$ cat src/rtl/fft_ctrl_pkg.sv
// fft_ctrl_pkg: shared state encoding, default sizes and helpers for the FFT sequencer
package fft_ctrl_pkg;
  localparam int DEF_LOG2N = 3;
  localparam int DEF_BF_LATENCY = 4;
  typedef enum logic [2:0] {S_IDLE, S_LOAD, S_ISSUE, S_DRAIN, S_OUTPUT} fft_seq_state_e;
  function automatic int stage_w(int lg);
    return lg > 1 ? $clog2(lg) : 1;
  endfunction
  // Reverses the low w bits of v; bits at and above w come back as zero.
  function automatic logic [31:0] bitrev(logic [31:0] v, int w);
    logic [31:0] r;
    r = '0;
    for (int i = 0; i < 32; i++)
      if (i < w) r[5'(i)] = v[5'(w - 1 - i)];
    return r;
  endfunction
endpackage

$ cat src/rtl/fft_inplace_sequencer_if.sv
// fft_inplace_sequencer_if: stream, RAM-address and butterfly control bundle of the FFT sequencer
interface fft_inplace_sequencer_if
  import fft_ctrl_pkg::*;
#(
  parameter int LOG2N = DEF_LOG2N
);
  localparam int SW = stage_w(LOG2N);
  logic             in_valid_i;
  logic             in_ready_o;
  logic             ld_we_o;
  logic [LOG2N-1:0] ld_addr_o;
  logic             bf_issue_o;
  logic [LOG2N-1:0] bf_addr_a_o;
  logic [LOG2N-1:0] bf_addr_b_o;
  logic [LOG2N-2:0] bf_tw_o;
  logic             wb_en_o;
  logic [LOG2N-1:0] wb_addr_a_o;
  logic [LOG2N-1:0] wb_addr_b_o;
  logic             out_valid_o;
  logic             out_ready_i;
  logic [LOG2N-1:0] out_rd_addr_o;
  logic             out_last_o;
  logic [SW-1:0]    stage_o;
  logic             busy_o;
  modport master (
    input  in_valid_i, out_ready_i,
    output in_ready_o, ld_we_o, ld_addr_o, bf_issue_o, bf_addr_a_o, bf_addr_b_o, bf_tw_o,
           wb_en_o, wb_addr_a_o, wb_addr_b_o, out_valid_o, out_rd_addr_o, out_last_o,
           stage_o, busy_o
  );
  modport slave (
    output in_valid_i, out_ready_i,
    input  in_ready_o, ld_we_o, ld_addr_o, bf_issue_o, bf_addr_a_o, bf_addr_b_o, bf_tw_o,
           wb_en_o, wb_addr_a_o, wb_addr_b_o, out_valid_o, out_rd_addr_o, out_last_o,
           stage_o, busy_o
  );
endinterface

$ cat src/rtl/fft_wb_delay.sv
// fft_wb_delay: DEPTH-stage delay line aligning write-back strobe/addresses with butterfly output
module fft_wb_delay
  import fft_ctrl_pkg::*;
#(
  parameter int W = DEF_LOG2N,
  parameter int DEPTH = DEF_BF_LATENCY
) (
  input  logic         clk_i,
  input  logic         rst_i,
  input  logic         en_i,
  input  logic [W-1:0] a_i,
  input  logic [W-1:0] b_i,
  output logic         en_o,
  output logic [W-1:0] a_o,
  output logic [W-1:0] b_o
);
  logic [2*W:0] sr_d [DEPTH];
  logic [2*W:0] sr_q [DEPTH];
  always_comb begin
    sr_d[0] = {en_i, a_i, b_i};
    for (int i = 1; i < DEPTH; i++) sr_d[i] = sr_q[i-1];
  end
  // Clearing the whole line on reset kills any write-back still in flight.
  always_ff @(posedge clk_i or posedge rst_i)
    if (rst_i) sr_q <= '{default: '0};
    else sr_q <= sr_d;
  assign {en_o, a_o, b_o} = sr_q[DEPTH-1];
endmodule

$ cat src/rtl/fft_inplace_sequencer.sv
// fft_inplace_sequencer: load / per-stage butterfly issue / drain / bit-reversed output
// sequencing for an in-place radix-2 DIF FFT sharing one pipelined butterfly.
module fft_inplace_sequencer
  import fft_ctrl_pkg::*;
#(
  parameter int LOG2N = DEF_LOG2N,
  parameter int BF_LATENCY = DEF_BF_LATENCY
) (
  input  logic                   clk_i,
  input  logic                   rst_i,
  fft_inplace_sequencer_if.master bus
);
  localparam int N = 1 << LOG2N;
  localparam int SW = stage_w(LOG2N);
  localparam int DW = BF_LATENCY > 1 ? $clog2(BF_LATENCY) : 1;
  localparam logic [LOG2N-1:0] LAST = LOG2N'(N - 1);
  localparam logic [LOG2N-1:0] HALF_LAST = LOG2N'(N / 2 - 1);
  localparam logic [SW-1:0] LAST_STAGE = SW'(LOG2N - 1);
  localparam logic [DW-1:0] DLAST = DW'(BF_LATENCY - 1);
  fft_seq_state_e   state_q, state_d;
  logic [LOG2N-1:0] cnt_q, cnt_d;
  logic [SW-1:0]    stage_q, stage_d;
  logic [DW-1:0]    dcnt_q, dcnt_d;
  logic [LOG2N-1:0] span, k, a;
  logic             iss, ld_hs, out_hs;
  // a = 2*g*span + k rewritten as 2*(p-k) + k since g*span is p with its low bits cleared.
  always_comb begin
    span = LOG2N'(N >> (32'(stage_q) + 1));
    k = cnt_q & (span - 1'b1);
    a = ((cnt_q - k) << 1) + k;
    iss = state_q == S_ISSUE;
    ld_hs = state_q == S_LOAD && bus.in_valid_i;
    out_hs = state_q == S_OUTPUT && bus.out_ready_i;
    bus.in_ready_o = state_q == S_LOAD;
    bus.ld_we_o = ld_hs;
    bus.ld_addr_o = state_q == S_LOAD ? cnt_q : '0;
    bus.bf_issue_o = iss;
    bus.bf_addr_a_o = iss ? a : '0;
    bus.bf_addr_b_o = iss ? a + span : '0;
    bus.bf_tw_o = iss ? (LOG2N-1)'(k << stage_q) : '0;
    bus.out_valid_o = state_q == S_OUTPUT;
    bus.out_rd_addr_o = state_q == S_OUTPUT ? LOG2N'(bitrev(32'(cnt_q), LOG2N)) : '0;
    bus.out_last_o = state_q == S_OUTPUT && cnt_q == LAST;
    bus.stage_o = stage_q;
    bus.busy_o = state_q inside {S_ISSUE, S_DRAIN, S_OUTPUT};
  end
  always_comb begin
    state_d = state_q;
    cnt_d = cnt_q;
    stage_d = stage_q;
    dcnt_d = dcnt_q;
    case (state_q)
      S_IDLE: state_d = S_LOAD;
      S_LOAD: if (ld_hs) begin
        cnt_d = cnt_q == LAST ? '0 : cnt_q + 1'b1;
        stage_d = '0;
        state_d = cnt_q == LAST ? S_ISSUE : S_LOAD;
      end
      S_ISSUE: begin
        cnt_d = cnt_q == HALF_LAST ? '0 : cnt_q + 1'b1;
        dcnt_d = '0;
        state_d = cnt_q == HALF_LAST ? S_DRAIN : S_ISSUE;
      end
      // Draining BF_LATENCY cycles lands the stage's last write-back before the next stage reads.
      S_DRAIN: begin
        dcnt_d = dcnt_q == DLAST ? '0 : dcnt_q + 1'b1;
        if (dcnt_q == DLAST) begin
          state_d = stage_q == LAST_STAGE ? S_OUTPUT : S_ISSUE;
          stage_d = stage_q == LAST_STAGE ? stage_q : stage_q + 1'b1;
        end
      end
      S_OUTPUT: if (out_hs) begin
        cnt_d = cnt_q == LAST ? '0 : cnt_q + 1'b1;
        stage_d = cnt_q == LAST ? '0 : stage_q;
        state_d = cnt_q == LAST ? S_LOAD : S_OUTPUT;
      end
      default: state_d = S_IDLE;
    endcase
  end
  always_ff @(posedge clk_i or posedge rst_i)
    if (rst_i) begin
      state_q <= S_IDLE;
      cnt_q <= '0;
      stage_q <= '0;
      dcnt_q <= '0;
    end else begin
      state_q <= state_d;
      cnt_q <= cnt_d;
      stage_q <= stage_d;
      dcnt_q <= dcnt_d;
    end
  fft_wb_delay #(.W(LOG2N), .DEPTH(BF_LATENCY)) u_wb_delay (
    .clk_i(clk_i),
    .rst_i(rst_i),
    .en_i (bus.bf_issue_o),
    .a_i  (bus.bf_addr_a_o),
    .b_i  (bus.bf_addr_b_o),
    .en_o (bus.wb_en_o),
    .a_o  (bus.wb_addr_a_o),
    .b_o  (bus.wb_addr_b_o)
  );
endmodule

$ cat src/flat_wrapper.sv
// flat-port wrapper written by rule: the top's interface ports become plain ports
module fft_inplace_sequencer_flat import fft_ctrl_pkg::*;
#(
  parameter int LOG2N = DEF_LOG2N,
  parameter int BF_LATENCY = DEF_BF_LATENCY
)
  (clk_i, rst_i, bus_in_valid_i, bus_out_ready_i, bus_in_ready_o, bus_ld_we_o, bus_ld_addr_o, bus_bf_issue_o, bus_bf_addr_a_o, bus_bf_addr_b_o, bus_bf_tw_o, bus_wb_en_o, bus_wb_addr_a_o, bus_wb_addr_b_o, bus_out_valid_o, bus_out_rd_addr_o, bus_out_last_o, bus_stage_o, bus_busy_o);
  fft_inplace_sequencer_if #(.LOG2N(LOG2N)) bus_i ();
  input  logic clk_i;
  input  logic rst_i;
  input wire logic [$bits(bus_i.in_valid_i)-1:0] bus_in_valid_i;
  input wire logic [$bits(bus_i.out_ready_i)-1:0] bus_out_ready_i;
  output wire logic [$bits(bus_i.in_ready_o)-1:0] bus_in_ready_o;
  output wire logic [$bits(bus_i.ld_we_o)-1:0] bus_ld_we_o;
  output wire logic [$bits(bus_i.ld_addr_o)-1:0] bus_ld_addr_o;
  output wire logic [$bits(bus_i.bf_issue_o)-1:0] bus_bf_issue_o;
  output wire logic [$bits(bus_i.bf_addr_a_o)-1:0] bus_bf_addr_a_o;
  output wire logic [$bits(bus_i.bf_addr_b_o)-1:0] bus_bf_addr_b_o;
  output wire logic [$bits(bus_i.bf_tw_o)-1:0] bus_bf_tw_o;
  output wire logic [$bits(bus_i.wb_en_o)-1:0] bus_wb_en_o;
  output wire logic [$bits(bus_i.wb_addr_a_o)-1:0] bus_wb_addr_a_o;
  output wire logic [$bits(bus_i.wb_addr_b_o)-1:0] bus_wb_addr_b_o;
  output wire logic [$bits(bus_i.out_valid_o)-1:0] bus_out_valid_o;
  output wire logic [$bits(bus_i.out_rd_addr_o)-1:0] bus_out_rd_addr_o;
  output wire logic [$bits(bus_i.out_last_o)-1:0] bus_out_last_o;
  output wire logic [$bits(bus_i.stage_o)-1:0] bus_stage_o;
  output wire logic [$bits(bus_i.busy_o)-1:0] bus_busy_o;
  assign bus_i.in_valid_i = bus_in_valid_i;
  assign bus_i.out_ready_i = bus_out_ready_i;
  assign bus_in_ready_o = bus_i.in_ready_o;
  assign bus_ld_we_o = bus_i.ld_we_o;
  assign bus_ld_addr_o = bus_i.ld_addr_o;
  assign bus_bf_issue_o = bus_i.bf_issue_o;
  assign bus_bf_addr_a_o = bus_i.bf_addr_a_o;
  assign bus_bf_addr_b_o = bus_i.bf_addr_b_o;
  assign bus_bf_tw_o = bus_i.bf_tw_o;
  assign bus_wb_en_o = bus_i.wb_en_o;
  assign bus_wb_addr_a_o = bus_i.wb_addr_a_o;
  assign bus_wb_addr_b_o = bus_i.wb_addr_b_o;
  assign bus_out_valid_o = bus_i.out_valid_o;
  assign bus_out_rd_addr_o = bus_i.out_rd_addr_o;
  assign bus_out_last_o = bus_i.out_last_o;
  assign bus_stage_o = bus_i.stage_o;
  assign bus_busy_o = bus_i.busy_o;
  fft_inplace_sequencer #(.LOG2N(LOG2N), .BF_LATENCY(BF_LATENCY)) u_core (.clk_i(clk_i), .rst_i(rst_i), .bus(bus_i));
endmodule
$ cat config.mk
export PLATFORM = ihp-sg13g2
export DESIGN_NAME = fft_inplace_sequencer_flat
export DESIGN_NICKNAME = d
export VERILOG_FILES = /design/src/rtl/fft_ctrl_pkg.sv /design/src/rtl/fft_inplace_sequencer_if.sv /design/src/rtl/fft_wb_delay.sv /design/src/rtl/fft_inplace_sequencer.sv /design/src/flat_wrapper.sv
export SDC_FILE = /design/constraint.sdc
export NUM_CORES = 1
export LEC_CHECK = 0
export BUFFER_PORTS_ARGS = -buffer_cell sg13g2_buf_2
export CAP_MARGIN = 20
export CORE_UTILIZATION = 54
export CTS_CLUSTER_SIZE = 8
export DETAILED_ROUTE_END_ITERATION = 8
export PLACE_DENSITY = 0.81
export SLEW_MARGIN = 25
export SYNTH_ARGS = -nofsm -noshare
export SYNTH_HDL_FRONTEND = slang
export SYNTH_HIERARCHICAL = 1
export SYNTH_SLANG_ARGS = --single-unit
$ cat constraint.sdc
create_clock -name clk_i -period 1.2 [get_ports clk_i]
set_input_delay 0.36 -clock clk_i [delete_from_list [all_inputs] [get_ports clk_i]]
set_output_delay 0.36 -clock clk_i [all_outputs]
set_load 0.02 [all_outputs]
==> reports/results.tsv, run 1 <==
metric	value	unit
Worst EP required	840	ps
failing checks	setup timing	
Buffers on Ports	32	
total routed wirelength	6.26	mm
full die area	11600	µm²
largest net degree at the start of global routing	9	
NumNets Final	232	
Clock Skews	5.25	ps
Final period util	1.17	
filler instances	188	
H-tree levels	3	
Worst EP arrival	1040	ps
Max Cap Violations	0	
synthesized area	2860	µm²
Syn Nets	143	
Initial Util	0.580	
placed cells	188	
clk root buf	buf_4	
number of remaining DRC errors	0	
routed len/inst	27.5	µm
R2R setup slack	-110	ps
Row Count	18	
Vias/cell	6.29	
pins over their fanout limit	0	
flops & latches, synth	38	
first-pass GRT wire length	9.38	mm
Critical Path Fanout Max	7	
Hold Buf Count CTS	0	
Hold Vio Cnt, Final	0	
max frequency	714	MHz
Power Dens Cells	1400	nW/µm²
largest area contributor in the netlist	dfrbpq_1	
max_slew headroom	0.895	
Final Non-Filler Cells	228	
number of inserted diodes	0	
CTS buffer count	9	
Lkg Pwr	108	nW
Seq/Total Area, Yosys	0.651	
Mapped Avg Cell Area	20.6	µm²
min Tclk post-route	1400	ps
outcome	finished, violations left	
final setup TNS	-2770	ps
Die Height	108	µm
top_reg_cell synth	dfrbpq_1	
DP HPWL	3.87	mm
GRT overflow	0	
Storage cell area	1870	µm²
via count	1434	
drt pass-1 iters	4	
vias in the first global route	1348	
post-synthesis cell type count	29	
fin worst setup slack	-200	ps
RSZ-0062 raised after global routing	true	
Clock transition at path regs	40	ps
drt initial violations	175	
Die Wd	108	µm
Worst IR Drop VDD	15.7	mV
Area Growth Syn to Fin	30.1	%
GRT Total Usage	0.0786	
Warnings, synthesis	5	
CORE AREA	4930	µm²
CP Capture Type	primary output	
Setup Crit Path Kind	reg -> out	
# setup viols final	21	
CTS tree	built	
post-synthesis cell count	139	
Hold WC Path Type	reg -> reg	
Final Max Tran Viols	0	
num tapcells	0	
share of cells above drive strength 1	0.333	
initial antenna violation count	0	
cell with the most instances after synthesis	dfrbpq_1	
CTS sink count	38	
maximum root-to-sink buffer count	2	
io pins	33	
Synth area leaders	dfrbpq_1 65%, o21ai_1 3.8%, buf_8 3.3%, and2_1 2.9%, a21oi_1 2.5%	
ANT nets after route	0	
Synth top area share	0.651	
worst-skew pair later-pin latency	220	ps
routability-driven placement congestion ratio	0.544	
type of origin of the critical path	flip-flop	
Tightest Pin Transition	264	ps
area of the multi-input gates	876	µm²
Synth top cells by count	38 x dfrbpq_1, 12 x o21ai_1, 9 x and2_1	
metal layers:
| layer | routed length [µm] | global-route usage | vias up | share of wire |
|---|---|---|---|---|
| Metal1 | - | - | 666 | - |
| Metal4 | 456 | 0.00424 | 2 | 0.073 |
| Metal3 | 2420 | 0.102 | 93 | 0.39 |
| Metal2 | 3370 | 0.224 | 673 | 0.54 |
| Metal5 | 17 | 0 | - | 0.0027 |
state kept, by name, indices dropped and copies added (netlist names):
name / flops
u_core/u_wb_delay/sr_d: 21
u_core/u_wb_delay/b_o: 3
u_core/u_wb_delay/a_o: 3
u_core/bus.stage_o: 2
u_core/dcnt_q: 2
u_core/u_wb_delay/en_o: 1
u_core/state_q: 3
u_core/cnt_q: 3
placed cells by master (no fill, tap or decap), types with 6 or more instances in the layout:
cell and n:
inv_1 10, dfrbpq_1 34, a21oi_1 6, and2_1 9, o21ai_1 12, nand2b_1 7, buf_2 37, buf_4 10
buf_1 42
area by class of cell:
class,count,area share
multi-input cells,84,0.235
clock buffers,9,0.0351
flip-flops and latches,38,0.502
repair buffers,85,0.208
clock inverters,2,0.00293
inverters,10,0.0166
cells by family (layout without fill, tap and decap cells):
family / count (synthesis) / count (layout) / share of synthesized area
muxes: 1 / 1 / 0.00634
AOI/OAI and AO/OA: 29 / 29 / 0.101
xor gates and xnor gates: 3 / 3 / 0.0152
buffers and inverters: 17 / 106 / 0.0628
DFF: 38 / 38 / 0.651
and+or+nand+nor: 51 / 51 / 0.164
critical path: stages (launching register included):
cell      delay, ps
dfrbpq_2        240
inv_1           110
nor2_2          100
buf_2           120
a21oi_2          70
buf_2           100
buf_8            80
metrics by stage:
| stage | worst slack, ps | area (µm²) | hold WS (ps) | util | power, mW |
|---|---|---|---|---|---|
| 2_1_floorplan | -16.6 | 2870 | 184 | - | 3.65 |
| 3_3_place_gp | 83.5 | 3220 | 184 | 0.654 | 4.04 |
| 3_5_place_dp | 24.4 | 3220 | 184 | 0.654 | 4.13 |
| 4_1_cts | -151 | 3630 | 193 | 0.735 | 4.98 |
| 5_1_grt | -268 | 3720 | 193 | 0.755 | 5.46 |
| 6_report | -200 | 3720 | 195 | 0.755 | 5.22 |
worst paths after layout:
kind | start | to | depth (start not counted)
max reg2reg | u_core/state_q[2] | u_core/u_wb_delay/sr_d[15] | 13
min | u_core/u_wb_delay/sr_d[11] | u_core/u_wb_delay/sr_d[4] | 0
min in group asynchronous | rst_i | u_core/u_wb_delay/sr_d[15] | 2
max | u_core/bus.stage_o[1] | bus_bf_addr_b_o[1] | 6
max in group asynchronous | rst_i | u_core/cnt_q[2] | 3
min reg2reg | u_core/u_wb_delay/sr_d[11] | u_core/u_wb_delay/sr_d[4] | 0
report_power, final:
part | total, mW | internal, mW | switching (mW)
Clock | 0.574 | 0.280 | 0.294
Combinational | 2.09 | 0.919 | 1.17
Sequential | 2.55 | 2.40 | 0.156
what timing repair did:
action / 4_1_cts / 5_1_grt
cloned: 0 / 0
endpoints found under the setup margin: 20 / 21
setup buffers: 20 / 11
pin swaps: 5 / 5
resized for setup: 20 / 8
Note: power is estimated with default switching activity, not from simulation.
==> inputs of run 2 (changes only) <==
==> constraint.sdc (replaced) <==
create_clock -name clk_i -period 1.2 [get_ports clk_i]
set_input_delay 0.06 -clock clk_i [delete_from_list [all_inputs] [get_ports clk_i]]
set_output_delay 0.06 -clock clk_i [all_outputs]
set_load 0.02 [all_outputs]
==> reports/results.tsv, run 2 (synthesized netlist as in run 1, its figures left out) <==
metric	value	unit	change
CTS tree	built		unchanged
GRT Total Usage	0.0583		was 0.0786
number of inserted diodes	0		unchanged
Power Dens Cells	1380	nW/µm²	was 1400 nW/µm²
pins over their fanout limit	0		unchanged
full die area	11600	µm²	unchanged
max frequency	893	MHz	was 714 MHz
Die Height	108	µm	unchanged
DP HPWL	3.32	mm	was 3.87 mm
type of origin of the critical path	flip-flop		unchanged
num tapcells	0		unchanged
Area Growth Syn to Fin	17.1	%	was 30.1%
H-tree levels	3		unchanged
commonest cells after routing, fill and taps aside	37 x dfrbpq_1, 36 x buf_2, 15 x buf_1		was 42 x buf_1, 37 x buf_2, 34 x dfrbpq_1
CORE AREA	4930	µm²	unchanged
Lkg Pwr	121	nW	was 108 nW
fin worst setup slack	80.6	ps	was -200 ps
clk root buf	buf_4		unchanged
most common cell after layout, fill and taps aside	dfrbpq_1		was buf_1
Hold Buf Count CTS	0		unchanged
Worst EP arrival	1060	ps	was 1040 ps
Setup Crit Path Kind	reg -> out		unchanged
Clock transition at path regs	40	ps	about the same
Buffers on Ports	32		unchanged
Hold WC Path Type	in -> reg		was reg -> reg
Vias/cell	5.93		was 6.29
GRT overflow	0		unchanged
CP Capture Type	primary output		unchanged
Hold Vio Cnt, Final	0		unchanged
# setup viols final	0		was 21
io pins	33		unchanged
Worst EP required	1140	ps	was 840 ps
Tot Pwr	4.63	mW	was 5.22 mW
drt initial violations	87		was 175
NumNets Final	198		was 232
Initial Util	0.580		unchanged
min Tclk post-route	1120	ps	was 1400 ps
Tightest Pin Transition	235	ps	was 264 ps
first-pass GRT wire length	7.08	mm	was 9.38 mm
via count	1151		was 1434
ANT nets after route	0		unchanged
drt pass-1 iters	4		unchanged
Die Wd	108	µm	unchanged
Worst IR Drop VDD	12.3	mV	was 15.7 mV
max FFs per register	21		unchanged
Final period util	0.933		was 1.17
maximum root-to-sink buffer count	2		unchanged
post-place setup slack	102	ps	was 24.4 ps
max_slew headroom	0.906		was 0.895
worst-skew pair later-pin latency	220	ps	about the same
initial antenna violation count	0		unchanged
share of cells above drive strength 1	0.314		was 0.333
CTS buffer count	9		unchanged
Critical Path Fanout Max	8		was 7
Clock Skews	5.42	ps	was 5.25 ps
Post-Route Utilization	0.680		was 0.755
routed len/inst	23.5	µm	was 27.5 µm
Row Count	18		unchanged
routability-driven placement congestion ratio	0.549		was 0.544
total routed wirelength	4.56	mm	was 6.26 mm
Max Cap Violations	0		unchanged
vias in the first global route	1119		was 1348
Final Max Tran Viols	0		unchanged
final setup TNS	0	ps	was -2770 ps
largest net degree at the start of global routing	9		unchanged
CTS sink count	38		unchanged
outcome	complete, no violations		was finished, violations left
number of remaining DRC errors	0		unchanged
## run 2: cell type report
cell class                 instances  area (µm²)
inverter                          10        61.7
clock buffer                       9         131
clock inverter                     2        10.9
fill                             221        1580
timing repair buffer              51         435
sequential                        38        1860
multi-input combinational         84         849
## run 2: worst paths after layout
path                                            from                          to  slack, ps  cells after the start
setup / recovery                   u_core/state_q[2]              bus_bf_tw_o[0]         80                      6
hold / removal                       bus_out_ready_i           u_core/state_q[0]         60                      3
setup reg to reg                     u_core/cnt_q[1]       u_core/bus.stage_o[0]        170                      5
hold reg to reg            u_core/u_wb_delay/sr_d[1]    u_core/u_wb_delay/b_o[1]        190                      0
max in group asynchronous                      rst_i       u_core/bus.stage_o[0]        770                      3
min in group asynchronous                      rst_i  u_core/u_wb_delay/sr_d[15]        110                      2
## run 2: stage by stage
step | hold WS [ps] | cell area [µm²] | instances
final | 63.8 | 3350 | 194
after global placement | 184 | 3120 | 176
after detailed placement | 184 | 3120 | 176
after global routing | 70.2 | 3350 | 194
after CTS | 47.8 | 3290 | 189
after floorplan | 184 | 2860 | 139
## run 2: layer usage
| metal | track usage | up-vias | wire length (µm) | part of all wire |
|---|---|---|---|---|
| Metal2 | 0.154 | 514 | 2360 | 0.52 |
| Metal3 | 0.0872 | 35 | 1960 | 0.43 |
| Metal1 | - | 602 | - | - |
| Metal4 | 0 | 0 | 233 | 0.051 |
| Metal5 | 0 | - | 0 | 0 |
## run 2: critical path, stage by stage (launching register included)
cell	delay [ps]
dfrbpq_2	220
nand2b_2	120
nand2b_2	140
inv_4	60
nand2_2	80
nor3_2	100
buf_2	130
## run 2: power by group
group / internal (mW) / switching (mW)
logic: 0.639 / 0.893
clock network: 0.279 / 0.263
registers: 2.39 / 0.171
total: 3.31 / 1.33
## run 2: what timing repair did
action                     CTS  global route
pin swaps                    0             1
setup endpoints to repair   10            14
setup buffers                2             5
resized for setup            2             8
==> inputs of run 3 (changes only) <==
- CORE_UTILIZATION: 54 -> 55
- CTS_BUF_LIST: unset -> sg13g2_buf_4 sg13g2_buf_8
- HOLD_SLACK_MARGIN: unset -> 0.1
- PLACE_DENSITY: 0.81 -> 0.82
- SLEW_MARGIN: 25 -> unset
==> reports/results.tsv, run 3 (synthesized netlist as in run 1, its figures left out) <==
metric	value	unit	change
outcome	complete, no violations		unchanged
number of remaining DRC errors	0		unchanged
CTS tree	built		unchanged
Final Max Tran Viols	0		unchanged
drt pass-1 iters	4		unchanged
via count	1135		was 1151
Die Wd	107	µm	was 108 µm
CP Capture Type	primary output		unchanged
Row Count	18		unchanged
initial antenna violation count	0		unchanged
number of inserted diodes	0		unchanged
Power Dens Cells	1380	nW/µm²	about the same
placed cells	175		was 176
full die area	11500	µm²	was 11600 µm²
type of origin of the critical path	flip-flop		unchanged
CORE AREA	4870	µm²	was 4930 µm²
crit-path cells	nand2b_2 -> nand2b_2 -> buf_2 -> nor3_1 -> buf_2		was nand2b_2 -> nand2b_2 -> inv_4 -> nand2_2 -> nor3_2 -> buf_2
ANT nets after route	0		unchanged
Die Height	107	µm	was 108 µm
min Tclk post-route	1130	ps	was 1120 ps
most common cell after layout, fill and taps aside	dfrbpq_1		unchanged
total routed wirelength	4.50	mm	was 4.56 mm
Buffers on Ports	32		unchanged
P_sw	1.30	mW	was 1.33 mW
Pint	3.30	mW	was 3.31 mW
max FFs per register	21		unchanged
Critical Path Fanout Max	8		unchanged
largest net degree at the start of global routing	9		unchanged
first-pass GRT wire length	6.85	mm	was 7.08 mm
num tapcells	0		unchanged
DP HPWL	3.26	mm	was 3.32 mm
routed len/inst	23.1	µm	was 23.5 µm
Hold Vio Cnt, Final	0		unchanged
Final Instance Area	3350	µm²	about the same
R2R setup slack	160	ps	was 170 ps
GRT Total Usage	0.0564		was 0.0583
commonest cells after routing, fill and taps aside	36 x dfrbpq_1, 33 x buf_2, 18 x buf_1		was 37 x dfrbpq_1, 36 x buf_2, 15 x buf_1
H-tree levels	3		unchanged
Tightest Pin Transition	215	ps	was 235 ps
Clk pwr share	0.116		was 0.117
io pins	33		unchanged
maximum root-to-sink buffer count	2		unchanged
Final Non-Filler Cells	195		was 194
Lkg Pwr	115	nW	was 121 nW
post-place setup slack	168	ps	was 102 ps
vias in the first global route	1104		was 1119
Final period util	0.944		was 0.933
DP Area	3110	µm²	was 3120 µm²
CTS sink count	38		unchanged
CTS buffer count	9		unchanged
RSZ-0062 raised after global routing	false		
Clock transition at path regs	40	ps	about the same
max frequency	882	MHz	was 893 MHz
Initial Util	0.588		was 0.580
# setup viols final	0		unchanged
Worst IR Drop VDD	6.82	mV	was 12.3 mV
Worst EP arrival	1070	ps	was 1060 ps
Crit-path slowest cell	dfrbpq_2		unchanged
GRT overflow	0		unchanged
Max Cap Violations	0		unchanged
NumNets Final	199		was 198
combinational power share	0.328		was 0.331
Post-Route Utilization	0.688		was 0.680
Vias/cell	5.82		was 5.93
Area Growth Syn to Fin	17.0	%	was 17.1%
Clock Skews	5.60	ps	was 5.42 ps
Hold WC Path Type	in -> async		was in -> reg
max_slew headroom	0.914		was 0.906
Reg power frac	0.556		was 0.552
Tot Pwr	4.61	mW	was 4.63 mW
clk root buf	buf_4		unchanged
routability-driven placement congestion ratio	0.548		was 0.549
Switching Share	0.283		was 0.286
worst-skew pair later-pin latency	210	ps	was 220 ps
Worst EP required	1140	ps	about the same
crit-path max cell delay	220	ps	about the same
WHS	109	ps	was 63.8 ps
final setup TNS	0	ps	unchanged
pins over their fanout limit	0		unchanged
Setup Crit Path Kind	reg -> out		unchanged
drt initial violations	89		was 87
share of cells above drive strength 1	0.287		was 0.314
fin worst setup slack	66.6	ps	was 80.6 ps
-- run 3: changes by cell type in the layout (fill, tap and decap cells not counted), sizes merged --
| cell | change |
|---|---|
| dlygate4sd3 | +1 |
-- run 3: timing repair --
action                                  4_1_cts  5_1_grt
pin swaps                                     0        1
resized for setup                             0        5
setup buffers                                 2        6
hold endpoints to repair                      2        0
endpoints found under the setup margin        5       12
hold buffers                                  1        0
-- run 3: metal layers --
layer,vias up,wire (µm),GRT usage
Metal4,0,213,0.00300
Metal1,597,-,-
Metal3,33,1850,0.0798
Metal5,-,0,0
Metal2,505,2440,0.152
-- run 3: critical path, delay by kind of cell, from the launching register on --
family        cells  cell delay [ps]
buf+inv           2              240
simple gates      3              400
flops             1              220
-- run 3: power groups by stage --
stage / logic, mW / clock network, mW / registers (mW)
6_report: 1.51 / 0.534 / 2.56
4_1_cts: 1.44 / 0.552 / 2.56
3_3_place_gp: 1.38 / 0 / 2.56
2_1_floorplan: 1.08 / 0 / 2.56
5_1_grt: 1.64 / 0.601 / 2.60
3_5_place_dp: 1.40 / 0 / 2.58
-- run 3: final timing paths --
path                                                  from                         end  cells past startpoint
min in group clk_i                          bus_in_valid_i           u_core/state_q[1]                      4
max in group asynchronous                            rst_i       u_core/bus.stage_o[0]                      3
worst min-delay path                                 rst_i  u_core/u_wb_delay/sr_d[20]                      2
worst min register to register  u_core/u_wb_delay/sr_d[16]   u_core/u_wb_delay/sr_d[9]                      0
worst max-delay path                     u_core/state_q[2]              bus_bf_tw_o[1]                      5
worst max register to register           u_core/state_q[0]       u_core/bus.stage_o[0]                      5
-- run 3: area by class of cell --
class,count,area (µm²)
Clock buffer,9,131
Multi-Input combinational cell,84,833
Fill cell,223,1520
Sequential cell,38,1870
Inverter,10,61.7
Timing Repair Buffer,52,446
Clock inverter,2,10.9
